### src/rtl/fetch_unit_if.sv
// Fetch-stage bus bundle: instruction-memory req/ack channel plus the decoder-facing
// opcode, stall and redirect signals. master = fetch unit, slave = memory/decoder side.
interface fetch_unit_if #(
    parameter int unsigned PC_W = 8
);
    logic            imem_req;
    logic [PC_W-1:0] imem_addr;
    logic            imem_ack;
    logic [7:0]      imem_data;
    logic            stall_in;
    logic            redirect_en;
    logic [PC_W-1:0] redirect_pc;
    logic [7:0]      opcode;
    logic            opcode_valid;
    logic [PC_W-1:0] opcode_pc;

    modport master (
        output imem_req, imem_addr, opcode, opcode_valid, opcode_pc,
        input  imem_ack, imem_data, stall_in, redirect_en, redirect_pc
    );

    modport slave (
        input  imem_req, imem_addr, opcode, opcode_valid, opcode_pc,
        output imem_ack, imem_data, stall_in, redirect_en, redirect_pc
    );
endinterface

### src/rtl/fetch_unit.sv
// Instruction fetch stage: PC, req/ack byte fetches, prefetch FIFO feeding the decoder.
// Optional macro FETCH_PERF_EN adds saturating stall/drop performance counters.
module fetch_unit #(
    parameter int unsigned     PC_W     = 8,
    parameter int unsigned     DEPTH    = 4,
    parameter logic [PC_W-1:0] RESET_PC = '0
) (
    input  logic         clk,
    input  logic         async_rst_n,
    fetch_unit_if.master bus
`ifdef FETCH_PERF_EN
    ,
    output logic [15:0]  perf_stall_cnt,
    output logic [15:0]  perf_drop_cnt
`endif
);
    localparam int unsigned      PTR_W = (DEPTH > 1) ? $clog2(DEPTH) : 1;
    localparam int unsigned      CNT_W = $clog2(DEPTH + 1);
    localparam logic [CNT_W-1:0] FULL  = CNT_W'(DEPTH);

    typedef enum logic {ST_RUN, ST_DROP} state_t;

    state_t           r_state, w_state_next;
    logic [PC_W-1:0]  r_pc, r_saved_pc;
    logic [PTR_W-1:0] r_wr_ptr, r_rd_ptr;
    logic [CNT_W-1:0] r_count;
    logic [PC_W-1:0]  r_mem_pc   [DEPTH];
    logic [7:0]       r_mem_data [DEPTH];

    logic w_req, w_ack_hit, w_valid, w_push, w_pop, w_redirect_drop;

    assign w_valid         = (r_count != '0);
    assign w_ack_hit       = w_req && bus.imem_ack;
    assign w_push          = w_ack_hit && (r_state == ST_RUN) && !bus.redirect_en;
    assign w_pop           = w_valid && !bus.stall_in && !bus.redirect_en;
    // A redirect while a request is still outstanding must wait out that request.
    assign w_redirect_drop = bus.redirect_en && w_req && !bus.imem_ack;

    // NOTE: sequential state uses non-blocking <= so every flop samples pre-edge values.
    always_ff @(posedge clk or negedge async_rst_n) begin
        if (!async_rst_n) begin
            r_state <= ST_RUN;
        end else begin
            r_state <= w_state_next;
        end
    end

    // NOTE: every combinational output gets a default first, so no path infers a latch.
    always_comb begin
        w_state_next = r_state;
        if (bus.redirect_en) begin
            w_state_next = w_redirect_drop ? ST_DROP : ST_RUN;
        end else if ((r_state == ST_DROP) && w_ack_hit) begin
            w_state_next = ST_RUN;
        end
    end

    always_comb begin
        w_req = 1'b0;
        if (async_rst_n) begin
            case (r_state)
                ST_RUN:  w_req = (r_count < FULL);
                ST_DROP: w_req = 1'b1;
                default: w_req = 1'b0;
            endcase
        end
    end

    // r_pc is the outstanding fetch address; while dropping, the redirect target waits in r_saved_pc.
    always_ff @(posedge clk or negedge async_rst_n) begin
        if (!async_rst_n) begin
            r_pc       <= RESET_PC;
            r_saved_pc <= RESET_PC;
            r_wr_ptr   <= '0;
            r_rd_ptr   <= '0;
            r_count    <= '0;
        end else if (bus.redirect_en) begin
            r_wr_ptr <= '0;
            r_rd_ptr <= '0;
            r_count  <= '0;
            if (w_redirect_drop) begin
                r_saved_pc <= bus.redirect_pc;
            end else begin
                r_pc <= bus.redirect_pc;
            end
        end else begin
            if (w_push) begin
                r_wr_ptr <= r_wr_ptr + PTR_W'(1);
                r_pc     <= r_pc + PC_W'(1);
            end else if ((r_state == ST_DROP) && w_ack_hit) begin
                r_pc <= r_saved_pc;
            end
            if (w_pop) begin
                r_rd_ptr <= r_rd_ptr + PTR_W'(1);
            end
            if (w_push && !w_pop) begin
                r_count <= r_count + CNT_W'(1);
            end else if (!w_push && w_pop) begin
                r_count <= r_count - CNT_W'(1);
            end
        end
    end

    // NOTE: the storage array is not reset; only entries below r_count are ever presented.
    always_ff @(posedge clk) begin
        if (w_push) begin
            r_mem_pc[r_wr_ptr]   <= r_pc;
            r_mem_data[r_wr_ptr] <= bus.imem_data;
        end
    end

    assign bus.imem_req     = w_req;
    assign bus.imem_addr    = r_pc;
    assign bus.opcode_valid = w_valid;
    assign bus.opcode       = w_valid ? r_mem_data[r_rd_ptr] : 8'h00;
    assign bus.opcode_pc    = w_valid ? r_mem_pc[r_rd_ptr] : '0;

`ifdef FETCH_PERF_EN
    logic [15:0]      r_perf_stall, r_perf_drop;
    logic [CNT_W-1:0] w_drop_inc;
    logic [16:0]      w_drop_sum;

    // Discarded bytes: flushed entries plus any ack whose data is thrown away.
    always_comb begin
        w_drop_inc = '0;
        if (bus.redirect_en) begin
            w_drop_inc = r_count + CNT_W'(w_ack_hit);
        end else if ((r_state == ST_DROP) && w_ack_hit) begin
            w_drop_inc = CNT_W'(1);
        end
    end

    assign w_drop_sum = {1'b0, r_perf_drop} + 17'(w_drop_inc);

    always_ff @(posedge clk or negedge async_rst_n) begin
        if (!async_rst_n) begin
            r_perf_stall <= '0;
            r_perf_drop  <= '0;
        end else begin
            if (w_valid && bus.stall_in && (r_perf_stall != 16'hFFFF)) begin
                r_perf_stall <= r_perf_stall + 16'd1;
            end
            r_perf_drop <= w_drop_sum[16] ? 16'hFFFF : w_drop_sum[15:0];
        end
    end

    assign perf_stall_cnt = r_perf_stall;
    assign perf_drop_cnt  = r_perf_drop;
`endif
endmodule

### src/flat_wrapper.sv
// flat-port wrapper written by rule: the top's interface ports become plain ports
module fetch_unit_flat 
#(
    parameter int unsigned     PC_W     = 8,
    parameter int unsigned     DEPTH    = 4,
    parameter logic [PC_W-1:0] RESET_PC = '0
)
  (clk, async_rst_n, bus_imem_req, bus_imem_addr, bus_opcode, bus_opcode_valid, bus_opcode_pc, bus_imem_ack, bus_imem_data, bus_stall_in, bus_redirect_en, bus_redirect_pc);
  fetch_unit_if #(.PC_W(PC_W)) bus_i ();
  input  logic clk;
  input  logic async_rst_n;
  output wire logic [$bits(bus_i.imem_req)-1:0] bus_imem_req;
  output wire logic [$bits(bus_i.imem_addr)-1:0] bus_imem_addr;
  output wire logic [$bits(bus_i.opcode)-1:0] bus_opcode;
  output wire logic [$bits(bus_i.opcode_valid)-1:0] bus_opcode_valid;
  output wire logic [$bits(bus_i.opcode_pc)-1:0] bus_opcode_pc;
  input wire logic [$bits(bus_i.imem_ack)-1:0] bus_imem_ack;
  input wire logic [$bits(bus_i.imem_data)-1:0] bus_imem_data;
  input wire logic [$bits(bus_i.stall_in)-1:0] bus_stall_in;
  input wire logic [$bits(bus_i.redirect_en)-1:0] bus_redirect_en;
  input wire logic [$bits(bus_i.redirect_pc)-1:0] bus_redirect_pc;
  assign bus_imem_req = bus_i.imem_req;
  assign bus_imem_addr = bus_i.imem_addr;
  assign bus_opcode = bus_i.opcode;
  assign bus_opcode_valid = bus_i.opcode_valid;
  assign bus_opcode_pc = bus_i.opcode_pc;
  assign bus_i.imem_ack = bus_imem_ack;
  assign bus_i.imem_data = bus_imem_data;
  assign bus_i.stall_in = bus_stall_in;
  assign bus_i.redirect_en = bus_redirect_en;
  assign bus_i.redirect_pc = bus_redirect_pc;
  fetch_unit #(.PC_W(PC_W), .DEPTH(DEPTH), .RESET_PC(RESET_PC)) u_core (.clk(clk), .async_rst_n(async_rst_n), .bus(bus_i));
endmodule
### config.mk
export PLATFORM = ihp-sg13g2
export DESIGN_NAME = fetch_unit_flat
export DESIGN_NICKNAME = d
export VERILOG_FILES = /design/src/rtl/fetch_unit_if.sv /design/src/rtl/fetch_unit.sv /design/src/flat_wrapper.sv
export SDC_FILE = /design/constraint.sdc
export NUM_CORES = 1
export LEC_CHECK = 0
export BUFFER_PORTS_ARGS = -buffer_cell sg13g2_buf_2
export CAP_MARGIN = 15
export CORE_ASPECT_RATIO = 0.9
export CORE_MARGIN = 20
export CORE_UTILIZATION = 64
export CTS_BUF_LIST = sg13g2_buf_4 sg13g2_buf_8
export DETAILED_ROUTE_END_ITERATION = 7
export GPL_TIMING_DRIVEN = 0
export PLACE_DENSITY_LB_ADDON = 0.25
export SYNTH_ARGS = -nofsm -noshare
export SYNTH_HDL_FRONTEND = slang
export SYNTH_SLANG_ARGS = --single-unit
### constraint.sdc
create_clock -name clk -period 2.26 [get_ports clk]
set_input_delay 0.226 -clock clk [delete_from_list [all_inputs] [get_ports clk]]
set_output_delay 0.226 -clock clk [all_outputs]
set_load 0.05 [all_outputs]
# After elaboration in Yosys (flattened, before gate mapping)
# Memories as Yosys holds them, arrays and structs flattened.
# Cells that the tools add are included.
# op_classes
addsub	5
magnitude_cmp	1
eq_ne	1
mux	20
bitwise	1
n_reduce_logical	23
# ops
operator	n
8-bit 2-to-1 mux	6
1-bit logical AND	10
3-bit 2-to-1 mux	3
3-bit nonzero test	3
8-bit by 1-bit adder with 8-bit output, second input constant	1
2-bit 2-to-1 mux	4
1-bit 2-to-1 mux	6
2-bit nonzero test	3
1-bit logical NOT	5
2-bit by 1-bit adder with 2-bit output, second input constant	2
2-bit AND reduction	2
3-bit by 1-bit adder with 3-bit output, second input constant	1
3-bit < comparator, second input constant	1
3-bit by 1-bit subtractor with 3-bit output, second input constant	1
2-bit inequality test, second input constant	1
1-bit one-hot mux with 2 select lines	1
1-bit inverter	1
# totals
regBits	24
ramBits	64
input_bits	21
mem_count	2
# mem_list
name	depth	width	rd	rd_clocked_by_memory_dff	wr	line	rtl
u_core.r_mem_data	4	8	1	0	1	fetch_unit.sv:28	logic [7:0] r_mem_data [DEPTH];
u_core.r_mem_pc	4	8	1	0	1	fetch_unit.sv:27	logic [PC_W-1:0] r_mem_pc [DEPTH];

# Longest topological paths before layout
# Gate-level depths: netlist of the first run.
# depth
depth_word	11
mapped_depth	7
ltp_nobuf	5

# Worst setup path before layout of the first run
# Ideal clock, no wire load.
# synth_timing
path_type	register to output
startpoint	register u_core.r_rd_ptr[0]
endpoint	output bus_opcode[0]
arrival_ns	1.136
slack_ns	0.898
path_stages_with_launch	5
cell_sequence	dfrbpq_1 > buf_2 > buf_2 > mux4_1 > nor2b_1
# synth_between
elab_chain_len	2
# synth_lines
element	line	rtl
from (decl)	fetch_unit.sv:25	logic [PTR_W-1:0] r_wr_ptr, r_rd_ptr;
from (signal assigned)	fetch_unit.sv:94	r_rd_ptr <= r_rd_ptr + PTR_W'(1);
memory read 4 x 8 bit	--	
8-bit 2-to-1 mux	fetch_unit.sv:115	assign bus.opcode = w_valid ? r_mem_data[r_rd_ptr] : 8'h00;
to (decl)	flat_wrapper.sv:14	output wire logic [$bits(bus_i.opcode)-1:0] bus_opcode;
# No other way between the ends.

# Worst setup path after layout of the first run
# layout_timing
startpoint	register u_core.r_rd_ptr[0]
endpoint	output bus_opcode[6]
# Same word-level chain as after synthesis.

==> results of run 1 <==
==> cell type report <==
cell class / count / area (um2) / share of cell area [%]
timing repair buffer: 69 / 586 / 6.47
buffer: 18 / 192 / 2.12
tie: 64 / 464 / 5.13
clock buffer: 17 / 392 / 4.33
multi-input combinational: 202 / 3030 / 33.5
sequential: 88 / 4310 / 47.6
clock inverter: 8 / 43.5 / 0.481
inverter: 7 / 38.1 / 0.421
==> cell families (layout without fill, tap and decap cells) <==
group	count (synthesis)	after routing	synth area share (%)
flip-flops	88	88	56.9
buffers and inverters	25	119	3.04
AO/OA/AOI/OAI	41	41	5.34
XOR/XNOR	5	5	0.958
AND/OR/NAND/NOR	67	67	8.16
other	1	64	0.0958
multiplexers	89	89	25.5
==> cells in the final DEF (no fill, tap or decap), types with 10 or more instances in the layout <==
master    Yosys  layout
a21oi_1      11      11
buf_1         9      31
buf_2         4      51
buf_8         2      18
dfrbpq_1     88      88
inv_1         7      15
mux2_1       73      73
mux4_1       16      16
nand2_1      10      10
nor2_1       16      16
nor2b_1      17      17
o21ai_1      22      22
tiehi         1      64
==> metal layers <==
metal   wire length (um)  up-vias
Metal5                20        -
Metal4               337        2
Metal3              5960       66
Metal2              7010     1296
Metal1                 -     1475
==> registers in the layout, summed over array words and instances, names as in the netlist <==
name,count
u_core.r_wr_ptr,2
u_core.r_saved_pc,8
u_core.bus.imem_addr,8
u_core.r_mem_data,32
u_core.r_count,3
u_core.r_mem_pc,32
u_core.r_state,1
u_core.r_rd_ptr,2
==> worst register-to-register path, stage by stage (launching register included) <==
cell and delay (ps):
dfrbpq_1 240, nand2b_2 170, or3_1 160, buf_4 110, nor3_2 330, buf_8 180, buf_1 250, mux2_1 230
==> per-stage QoR <==
step	cell area [um2]	std cells	hold slack, ps	total power [W]
floorplan	8040	379	262	0.00296
global placement	8450	425	275	0.00308
detailed placement	8620	448	281	0.00313
CTS	9060	473	86.4	0.00406
global route	9060	473	75.7	0.00417
finish	9060	473	98.6	0.00405
==> worst paths after layout <==
| kind | endpoint | slack [ps] | cells past startpoint |
|---|---|---|---|
| max in group asynchronous | u_core.r_saved_pc[0] | 1770 | 3 |
| min reg2reg | u_core.r_mem_pc[3][7] | 280 | 2 |
| max | bus_opcode[6] | 170 | 7 |
| max reg2reg | u_core.r_mem_pc[0][7] | 490 | 7 |
| min in group asynchronous | u_core.r_rd_ptr[0] | 380 | 3 |
| min | u_core.r_saved_pc[1] | 100 | 2 |
==> report_power, final <==
part           switching [W]  internal [W]  total, W
Combinational       0.000267      0.000312  0.000579
Clock               0.000389      0.000544  0.000933
Sequential          0.000102       0.00243   0.00254
Total               0.000758       0.00329   0.00405
==> run summary, run 1 <==
Minimum clock period - 2090 ps
DR DRC count - 0
Max_cap viols - 0
Synth Register Bits - 88
Final Skew - 6.00 ps
Fill count - 401
Top-count cell post-synth - dfrbpq_1
Grt total ovfl - 0
Crit path max fanout - 8
Post-cts resize count - 0
DRT Pass-1 Iters - 4
Unrepaired setup endpoints after global routing - false
Syn Std Cell Area - 0.00758 mm2
Buffers & Inverters on Critical Path - 5
Setup violations, final - 0
Top post-synthesis cells by area - dfrbpq_1 57%, mux2_1 17%, mux4_1 8.0%
Starting DRT DRC Count - 195
Clock Path Buffers - 2
Largest stage delay, worst path - 340 ps
Hold Startpoint - bus_redirect_pc[1]
Setup TNS - 0 ps
Metal3 usage - 13.3%
Syn Area/Cell - 24.0 um2
Crit Path Category - flip-flop to output pin
Register area share after synthesis - 56.9%
First-pass GRT wire length - 20600 um
Die Area - 0.0222 mm2
Die extent in y - 143 um
Num ports - 47
Setup WS pre-CTS - 137 ps
Largest net degree at the start of global routing - 17
Peak supply drop - 5.57 mV
Ant. Diodes - 0
Pwr Density - 447 mW/mm2
CTS tree - done
Worst Path Arrival - 1870 ps
Initial Util - 67.5%
Hold Path Class - input port to flip-flop
Num CTS Buffers - 17
Worst path most repeated cell - buf_2
Gate Count Post-Synth - 316
Worst-Margin Slew - 411 ps
Gr busiest metal - Metal2
Status - finished with violations
Delay-heaviest family, CP - buffers and inverters
# Taps - 0
Core Area - 0.0112 mm2
Num rows - 26
Clock slew at reported path FFs - 30 ps
Gr usage total - 8.46%
CP startpoint - u_core.r_rd_ptr[0]
Clock root cell - buf_4
Routability cong. - 0.490
Reg-to-Reg Start - u_core.r_count[2]
Synth Flop Type - dfrbpq_1
Fin. Hold Viols - 0
Final core occ - 80.7%
CTS Sinks - 88
Later-pin clock latency in the skew report - 330 ps
WL final - 13300 um
Ys Warns - 1
Slowest-stage cell, CP - buf_1
CP cell instances - buf_2 > buf_1 > buf_2 > buf_2 > mux4_1 > nor2b_1 > buf_2
GR Layer Usage Metal4 - 0%
Hold_buf cts - 0
Drt wl/cell - 28.2 um
Crit end category - output pin
Static Leak - 199 nW
Initial antenna violation count - 0
H-tree depth - 4
Synth unique cells - 31
Dpl hpwl - 9960 um
Port Buffer Count - 46
Period utilization - 92.5%
Area growth, synth to finish - 19.5%
FMAX - 478 MHz
Die Span X - 155 um
Slew Viols, Final - 0
Type of origin of the critical path - flip-flop
Leading area contributor after synthesis - dfrbpq_1
Vias in the first global route - 3021
Min setup slack post-route - 169 ps
Routed vias - 2839
Post-CTS Setup Bufs - 0
ANT nets after route - 0
CP required - 2030 ps
GR Layer Usage Metal2 - 21.7%
Synth top area share - 56.9%
Via density - 6.00
Relative slew slack - 83.6%
Nets@finish - 488
Failing checks - max-fanout violations
Max-fanout violation count - 1
Top cells by count, synth - 88 x dfrbpq_1, 73 x mux2_1, 22 x o21ai_1, 17 x nor2b_1
Share of cells above drive strength 1 - 16.5%
Note: power is estimated with default switching activity, not from simulation.
==> inputs of run 2 (changes only) <==
--- a/config.mk
+++ b/config.mk
@@ -5,6 +5,7 @@
 export SDC_FILE = /design/constraint.sdc
 export NUM_CORES = 1
 export LEC_CHECK = 0
+export ABC_AREA = 1
 export BUFFER_PORTS_ARGS = -buffer_cell sg13g2_buf_2
 export CAP_MARGIN = 15
 export CORE_ASPECT_RATIO = 0.9
==> run 2 against run 1 <==
Effect of this change: the run still ends with max-fanout violations unresolved; cell count is 42% higher; power increased by 29%; clock-buffer cell count is the same; worst setup slack better by 370 ps; first-iteration DRC count increased by 8.2%; combinational power grew to 2.6 times the previous value; clock power is 1% higher; wire length is 23% higher; register-to-register slack improved by 140 ps; critical path depth rose by 1; highest routed layer unchanged.
==> run summary, run 2 <==
CTS Sinks - 88 (unchanged)
Later-pin clock latency in the skew report - 340 ps (about the same)
Max-fanout violation count - 1 (unchanged)
Post-CTS Setup Bufs - 0 (unchanged)
DR DRC count - 0 (unchanged)
Synth unique cells - 27 (-13%)
Grt total ovfl - 0 (unchanged)
Min setup slack post-route - 542 ps (+373 ps)
# Taps - 0 (unchanged)
Core Area - 0.0120 mm2 (+6.5%)
Post-cts resize count - 0 (unchanged)
Crit path max fanout - 8 (unchanged)
Minimum clock period - 1720 ps (-373 ps)
Routability cong. - 0.488 (-0.49%)
Hold depth - 3 (+1)
Syn Area/Cell - 15.7 um2 (-35%)
Period utilization - 76.0% (-17 points)
Gate Count Post-Synth - 507 (+60%)
Non-filler instance count after layout - 672 (+42%)
Die Span X - 157 um (+1.8%)
Reg-to-Reg Start - u_core.r_state
Hold_ws - 76.3 ps (-22.3 ps)
Area growth, synth to finish - 19.3%
Register area share after synthesis - 54.3% (-2.6 points)
Top cells by count, synth - 88 x dfrbpq_1, 78 x o21ai_1, 77 x nand2_1, 55 x a21oi_1, 49 x inv_1
Hold Path Class - input port to flip-flop
Routed vias - 3973 (+40%)
FMAX - 582 MHz (+22%)
Static Leak - 215 nW (+8.1%)
First-pass GRT wire length - 25800 um (+25%)
Setup TNS - 0 ps (unchanged)
Most frequent cells in the layout - 88 x dfrbpq_1, 78 x o21ai_1, 77 x nand2_1, 64 x tiehi, 57 x inv_1
Worst reg2reg path depth - 12 (+5)
Commonest non-fill, non-tap cell in the layout - dfrbpq_1
Status - finished with violations
Post-DP Area - 0.00904 mm2 (+4.9%)
Gr usage total - 9.98% (+1.5 points)
WL final - 16400 um (+23%)
Area of the multi-input gates - 0.00296 mm2 (-2.4%)
Via density - 5.91 (-1.5%)
Dpl cells - 647 (+44%)
Clock Path Buffers - 2 (unchanged)
Num CTS Buffers - 17 (unchanged)
Type of origin of the critical path - flip-flop
Fin area - 0.00948 mm2 (+4.7%)
Nets@finish - 687 (+41%)
Setup WS pre-CTS - 247 ps (+111 ps)
Failing checks - max-fanout violations
H-tree depth - 4 (unchanged)
Clock slew at reported path FFs - 30 ps (about the same)
Crit Path Category - flip-flop to output pin
Vias in the first global route - 3903 (+29%)
Synth Register Bits - 88 (unchanged)
Fill count - 502 (+25%)
Setup violations, final - 0 (unchanged)
Die Area - 0.0229 mm2 (+3.5%)
CP required - 2030 ps (about the same)
ANT nets after route - 0 (unchanged)
Peak supply drop - 12.3 mV (+120%)
Max_cap viols - 0 (unchanged)
Initial antenna violation count - 0 (unchanged)
Num rows - 27 (+3.8%)
Ant. Diodes - 0 (unchanged)
CTS tree - done
DRT Pass-1 Iters - 4 (unchanged)
Hold Crit Endpoint - u_core.r_saved_pc[6]
Reg-to-reg slack, setup - 630 ps (+140 ps)
Port Buffer Count - 46 (unchanged)
Regs by FF count - u_core.r_mem_data x32, u_core.r_mem_pc x32
Pwr Density - 550 mW/mm2 (+23%)
Crit end category - output pin
Relative slew slack - 90.0% (+6.4 points)
Top-count cell post-synth - dfrbpq_1
Fin. Hold Viols - 0 (unchanged)
Drt wl/cell - 24.4 um (-13%)
Worst Path Arrival - 1490 ps (-380 ps)
Syn Std Cell Area - 0.00795 mm2 (+4.8%)
Ys Warns - 1 (unchanged)
Worst reg2reg path endpoint - u_core.r_mem_data[3][3]
Num ports - 47 (unchanged)
Worst-Margin Slew - 252 ps (-160 ps)
Register Area - 0.00431 mm2 (unchanged)
Dpl hpwl - 12600 um (+27%)
Top post-synthesis cells by area - dfrbpq_1 54%, o21ai_1 8.9%, nand2_1 7.0%
Starting DRT DRC Count - 211 (+8.2%)
Largest net degree at the start of global routing - 17 (unchanged)
Share of cells above drive strength 1 - 13.7% (-2.8 points)
Final Skew - 6.28 ps (+0.273 ps)
Hold Startpoint - bus_redirect_pc[6]
Clock root cell - buf_4
Slew Viols, Final - 0 (unchanged)
Leading area contributor after synthesis - dfrbpq_1
Hold_buf cts - 0 (unchanged)
Die extent in y - 146 um (+1.7%)
Unrepaired setup endpoints after global routing - false
Synth Flop Type - dfrbpq_1
Initial Util - 66.5% (-1.0 points)
Synth top area share - 54.3% (-2.6 points)
[run 2: cell types whose count changed in the layout (fill, tap and decap cells not counted), moves of 16 or more]
| cell | before | now |
|---|---|---|
| a21oi_1 | 11 | 55 |
| inv_1 | 15 | 57 |
| mux2_1 | 73 | 4 |
| mux4_1 | 16 | 0 |
| nand2_1 | 10 | 77 |
| nand2b_1 | 3 | 34 |
| nand3_1 | 4 | 26 |
| nor2_1 | 16 | 32 |
| o21ai_1 | 22 | 78 |
[run 2: critical path, cell delays in order (launching register included)]
cell and delay [ps]:
dfrbpq_1 170, buf_2 110, inv_1 90, buf_1 120, buf_1 210, a21oi_1 140
o21ai_1 80, a21oi_1 90, buf_2 150
[run 2: worst max-delay path by stage]
stage / from / endpoint / slack, ps / cells past startpoint
2_1_floorplan: u_core.r_count[0] / bus_opcode[0] / 1040 / 5
3_3_place_gp: async_rst_n / u_core.r_mem_pc[2][1] / 720 / 8
3_5_place_dp: async_rst_n / u_core.r_mem_data[3][3] / 250 / 13
4_1_cts: u_core.r_count[0] / bus_opcode[0] / 530 / 7
5_1_grt: u_core.r_count[0] / bus_opcode[0] / 400 / 7
6_report: u_core.r_rd_ptr[0] / bus_opcode[2] / 540 / 8
[run 2: cell families (layout without fill, tap and decap cells)]
family	Yosys count	count (layout)	share of synthesized area, %
compound gates	145	145	16.9
buf+inv	81	183	8.43
other cells	1	64	0.0913
simple gates	188	188	19.4
mux	4	4	0.913
flops	88	88	54.3
[run 2: stage by stage]
stage / total power (W) / util (%)
6_report: 0.00521 / 79.3
5_1_grt: 0.00544 / 79.3
4_1_cts: 0.00522 / 79.3
3_5_place_dp: 0.00428 / 75.7
3_3_place_gp: 0.00419 / 73.8
2_1_floorplan: 0.00381 / -
[run 2: final cells by class]
type / count / share of cell area (%)
buffer: 31 / 4.13
clock buffer: 17 / 4.13
clock inverter: 8 / 0.459
inverter: 50 / 2.93
multi-input combinational: 337 / 31.2
sequential: 88 / 45.5
tie: 64 / 4.90
timing repair buffer: 77 / 6.78
[run 2: metal layers]
metal | track usage (%) | routed length (um) | vias to the layer above
Metal1 | - | - | 1998
Metal2 | 24.9 | 8350 | 1807
Metal3 | 15.8 | 7080 | 165
Metal4 | 0.117 | 922 | 3
Metal5 | 0 | 46 | -
[run 2: where the power goes]
group	internal [W]	switching, W
logic	0.000492	0.00103
clock network	0.000544	0.000397
registers	0.00261	0.000136
total	0.00365	0.00157
==> inputs of run 3 (changes only) <==
--- a/config.mk
+++ b/config.mk
@@ -5,12 +5,12 @@
 export SDC_FILE = /design/constraint.sdc
 export NUM_CORES = 1
 export LEC_CHECK = 0
-export ABC_AREA = 1
+export ABC_AREA = 0
 export BUFFER_PORTS_ARGS = -buffer_cell sg13g2_buf_2
 export CAP_MARGIN = 15
 export CORE_ASPECT_RATIO = 0.9
 export CORE_MARGIN = 20
-export CORE_UTILIZATION = 64
+export CORE_UTILIZATION = 54
 export CTS_BUF_LIST = sg13g2_buf_4 sg13g2_buf_8
 export DETAILED_ROUTE_END_ITERATION = 7
 export GPL_TIMING_DRIVEN = 0
==> constraint.sdc (replaced) <==
create_clock -name clk -period 1.5 [get_ports clk]
set_input_delay 0.15 -clock clk [delete_from_list [all_inputs] [get_ports clk]]
set_output_delay 0.15 -clock clk [all_outputs]
set_load 0.05 [all_outputs]
==> run 3 against run 2 <==
Effect of this change: the flow still finishes with violations (max-fanout violations); worst setup slack worse by 470 ps; sequential cell count did not move; clock-buffer cell count stayed put; worst hold slack worse by 57 ps; sequential power rose by 39%; highest routed layer is now Metal4.
==> run summary, run 3 (synthesis gave the netlist of run 1 again) <==
Status - finished with violations
Failing checks - max-fanout violations
Crit path max fanout - 8 (unchanged)
Die extent in y - 152 um (+4.6%)
Final Skew - 3.40 ps (-2.88 ps)
CP required - 1350 ps (-680 ps)
DRT Pass-1 Iters - 4 (unchanged)
Num CTS Buffers - 17 (unchanged)
Delay-heaviest family, CP - buffers and inverters
Initial Util - 55.6% (-11 points)
Dpl hpwl - 9810 um (-22%)
CP startpoint - u_core.r_rd_ptr[0]
Regs by FF count - u_core.r_mem_data x32, u_core.r_mem_pc x32
Share of cells above drive strength 1 - 19.2% (+5.5 points)
CTS Sinks - 88 (unchanged)
Minimum clock period - 1420 ps
Reg-to-Reg Start - u_core.r_count[2]
Crit Path Category - flip-flop to output pin
Area of the multi-input gates - 0.00304 mm2 (+2.9%)
Largest stage delay, worst path - 210 ps (about the same)
Setup violations, final - 0 (unchanged)
Max_cap viols - 0 (unchanged)
Crit end category - output pin
H-tree depth - 4 (unchanged)
CP cell instances - buf_4 > buf_16 > buf_8 > buf_16 > mux4_1 > nor2b_2 > buf_8
First-pass GRT wire length - 20100 um (-22%)
Fill count - 582 (+16%)
DR DRC count - 0 (unchanged)
Clock slew at reported path FFs - 30 ps (about the same)
Dpl cells - 448 (-31%)
Ant. Diodes - 0 (unchanged)
Nets@finish - 494 (-28%)
WL final - 13200 um (-20%)
Fin. Hold Viols - 0 (unchanged)
Grt total ovfl - 0 (unchanged)
Routability cong. - 0.493 (+1.1%)
# Taps - 0 (unchanged)
Later-pin clock latency in the skew report - 330 ps (about the same)
Period utilization - 94.9%
Type of origin of the critical path - flip-flop
Num rows - 29 (+7.4%)
Max-fanout violation count - 1 (unchanged)
Port Buffer Count - 46 (unchanged)
FMAX - 703 MHz
Routed vias - 2802 (-29%)
Relative slew slack - 86.4% (-3.5 points)
Largest net degree at the start of global routing - 17 (unchanged)
Clock Path Buffers - 2 (unchanged)
Area growth, synth to finish - 23.2%
Most frequent cells in the layout - 86 x dfrbpq_1, 73 x mux2_1, 64 x tiehi, 47 x buf_2, 25 x buf_1
Slew Viols, Final - 0 (unchanged)
Worst-Margin Slew - 340 ps (+88.7 ps)
Die Area - 0.0251 mm2 (+9.5%)
Vias in the first global route - 2980 (-24%)
Unrepaired setup endpoints after global routing - false
Static Leak - 341 nW (+58%)
Peak supply drop - 10.9 mV (-12%)
Hold Path Class - input port to flip-flop
Buffers & Inverters on Critical Path - 5 (unchanged)
Gr usage total - 7.20% (-2.8 points)
Worst Path Arrival - 1270 ps (-220 ps)
Final core occ - 68.5% (-11 points)
Core Area - 0.0136 mm2 (+14%)
Starting DRT DRC Count - 142 (-33%)
Via density - 5.85 (-1.1%)
Register Area - 0.00431 mm2 (about the same)
Non-filler instance count after layout - 479 (-29%)
ANT nets after route - 0 (unchanged)
Die Span X - 165 um (+4.7%)
Commonest non-fill, non-tap cell in the layout - dfrbpq_1
Tot Pwr - 0.00614 W (+18%)
Drt wl/cell - 27.5 um (+13%)
CTS tree - done
Slowest-stage cell, CP - mux4_1
Pwr Density - 657 mW/mm2 (+19%)
Hold Startpoint - bus_redirect_pc[4]
Initial antenna violation count - 0 (unchanged)
Clock root cell - buf_4
Num ports - 47 (unchanged)
-- run 3: power by group --
group	switching, W	total (W)	internal [W]
logic	0.000394	0.000908	0.000514
clock network	0.000596	0.00142	0.000820
registers	0.000146	0.00381	0.00367
-- run 3: worst paths after layout --
path,endpoint,slack (ps),cells after the start
setup reg to reg,u_core.r_mem_pc[2][6],90,7
hold / removal,u_core.r_saved_pc[4],20,2
min in group asynchronous,u_core.bus.imem_addr[3],290,3
hold reg to reg,u_core.r_mem_pc[3][7],290,2
setup / recovery,bus_opcode_pc[6],80,7
max in group asynchronous,u_core.bus.imem_addr[6],1080,3
-- run 3: final cells by class --
class,instances,area share (%)
buffer,17,2.21
clock buffer,17,4.20
clock inverter,8,0.466
inverter,7,0.408
multi-input combinational,202,32.6
sequential,88,46.2
tie,64,4.97
timing repair buffer,76,8.95
-- run 3: metrics by stage --
step | setup slack, ps | cell area [um2] | hold WS, ps | TNS, ps
2_1_floorplan | 214 | 8040 | 247 | 0
3_3_place_gp | -195 | 8450 | 277 | -6160
3_5_place_dp | -626 | 8620 | 279 | -23650
4_1_cts | 6.45 | 9240 | 3.68 | 0
5_1_grt | 5.29 | 9340 | 5.46 | 0
6_report | 76.9 | 9340 | 19.6 | 0
-- run 3: what timing repair did --
action | 4_1_cts | 5_1_grt
setup buffers | 3 | 1
resized for setup | 28 | 9
endpoints found under the setup margin | 47 | 30
hold buffers | 0 | 3
endpoints found under the hold margin | 0 | 3
pin swaps | 3 | 1
-- run 3: layer usage --
layer   part of all wire, %  vias up  track usage (%)  wire [um]
Metal1                    -     1492                -          -
Metal2                   53     1268             16.7       6950
Metal3                   46       42             12.5       6020
Metal4                  1.6        0                0        208
Metal5                    0        -                0          0
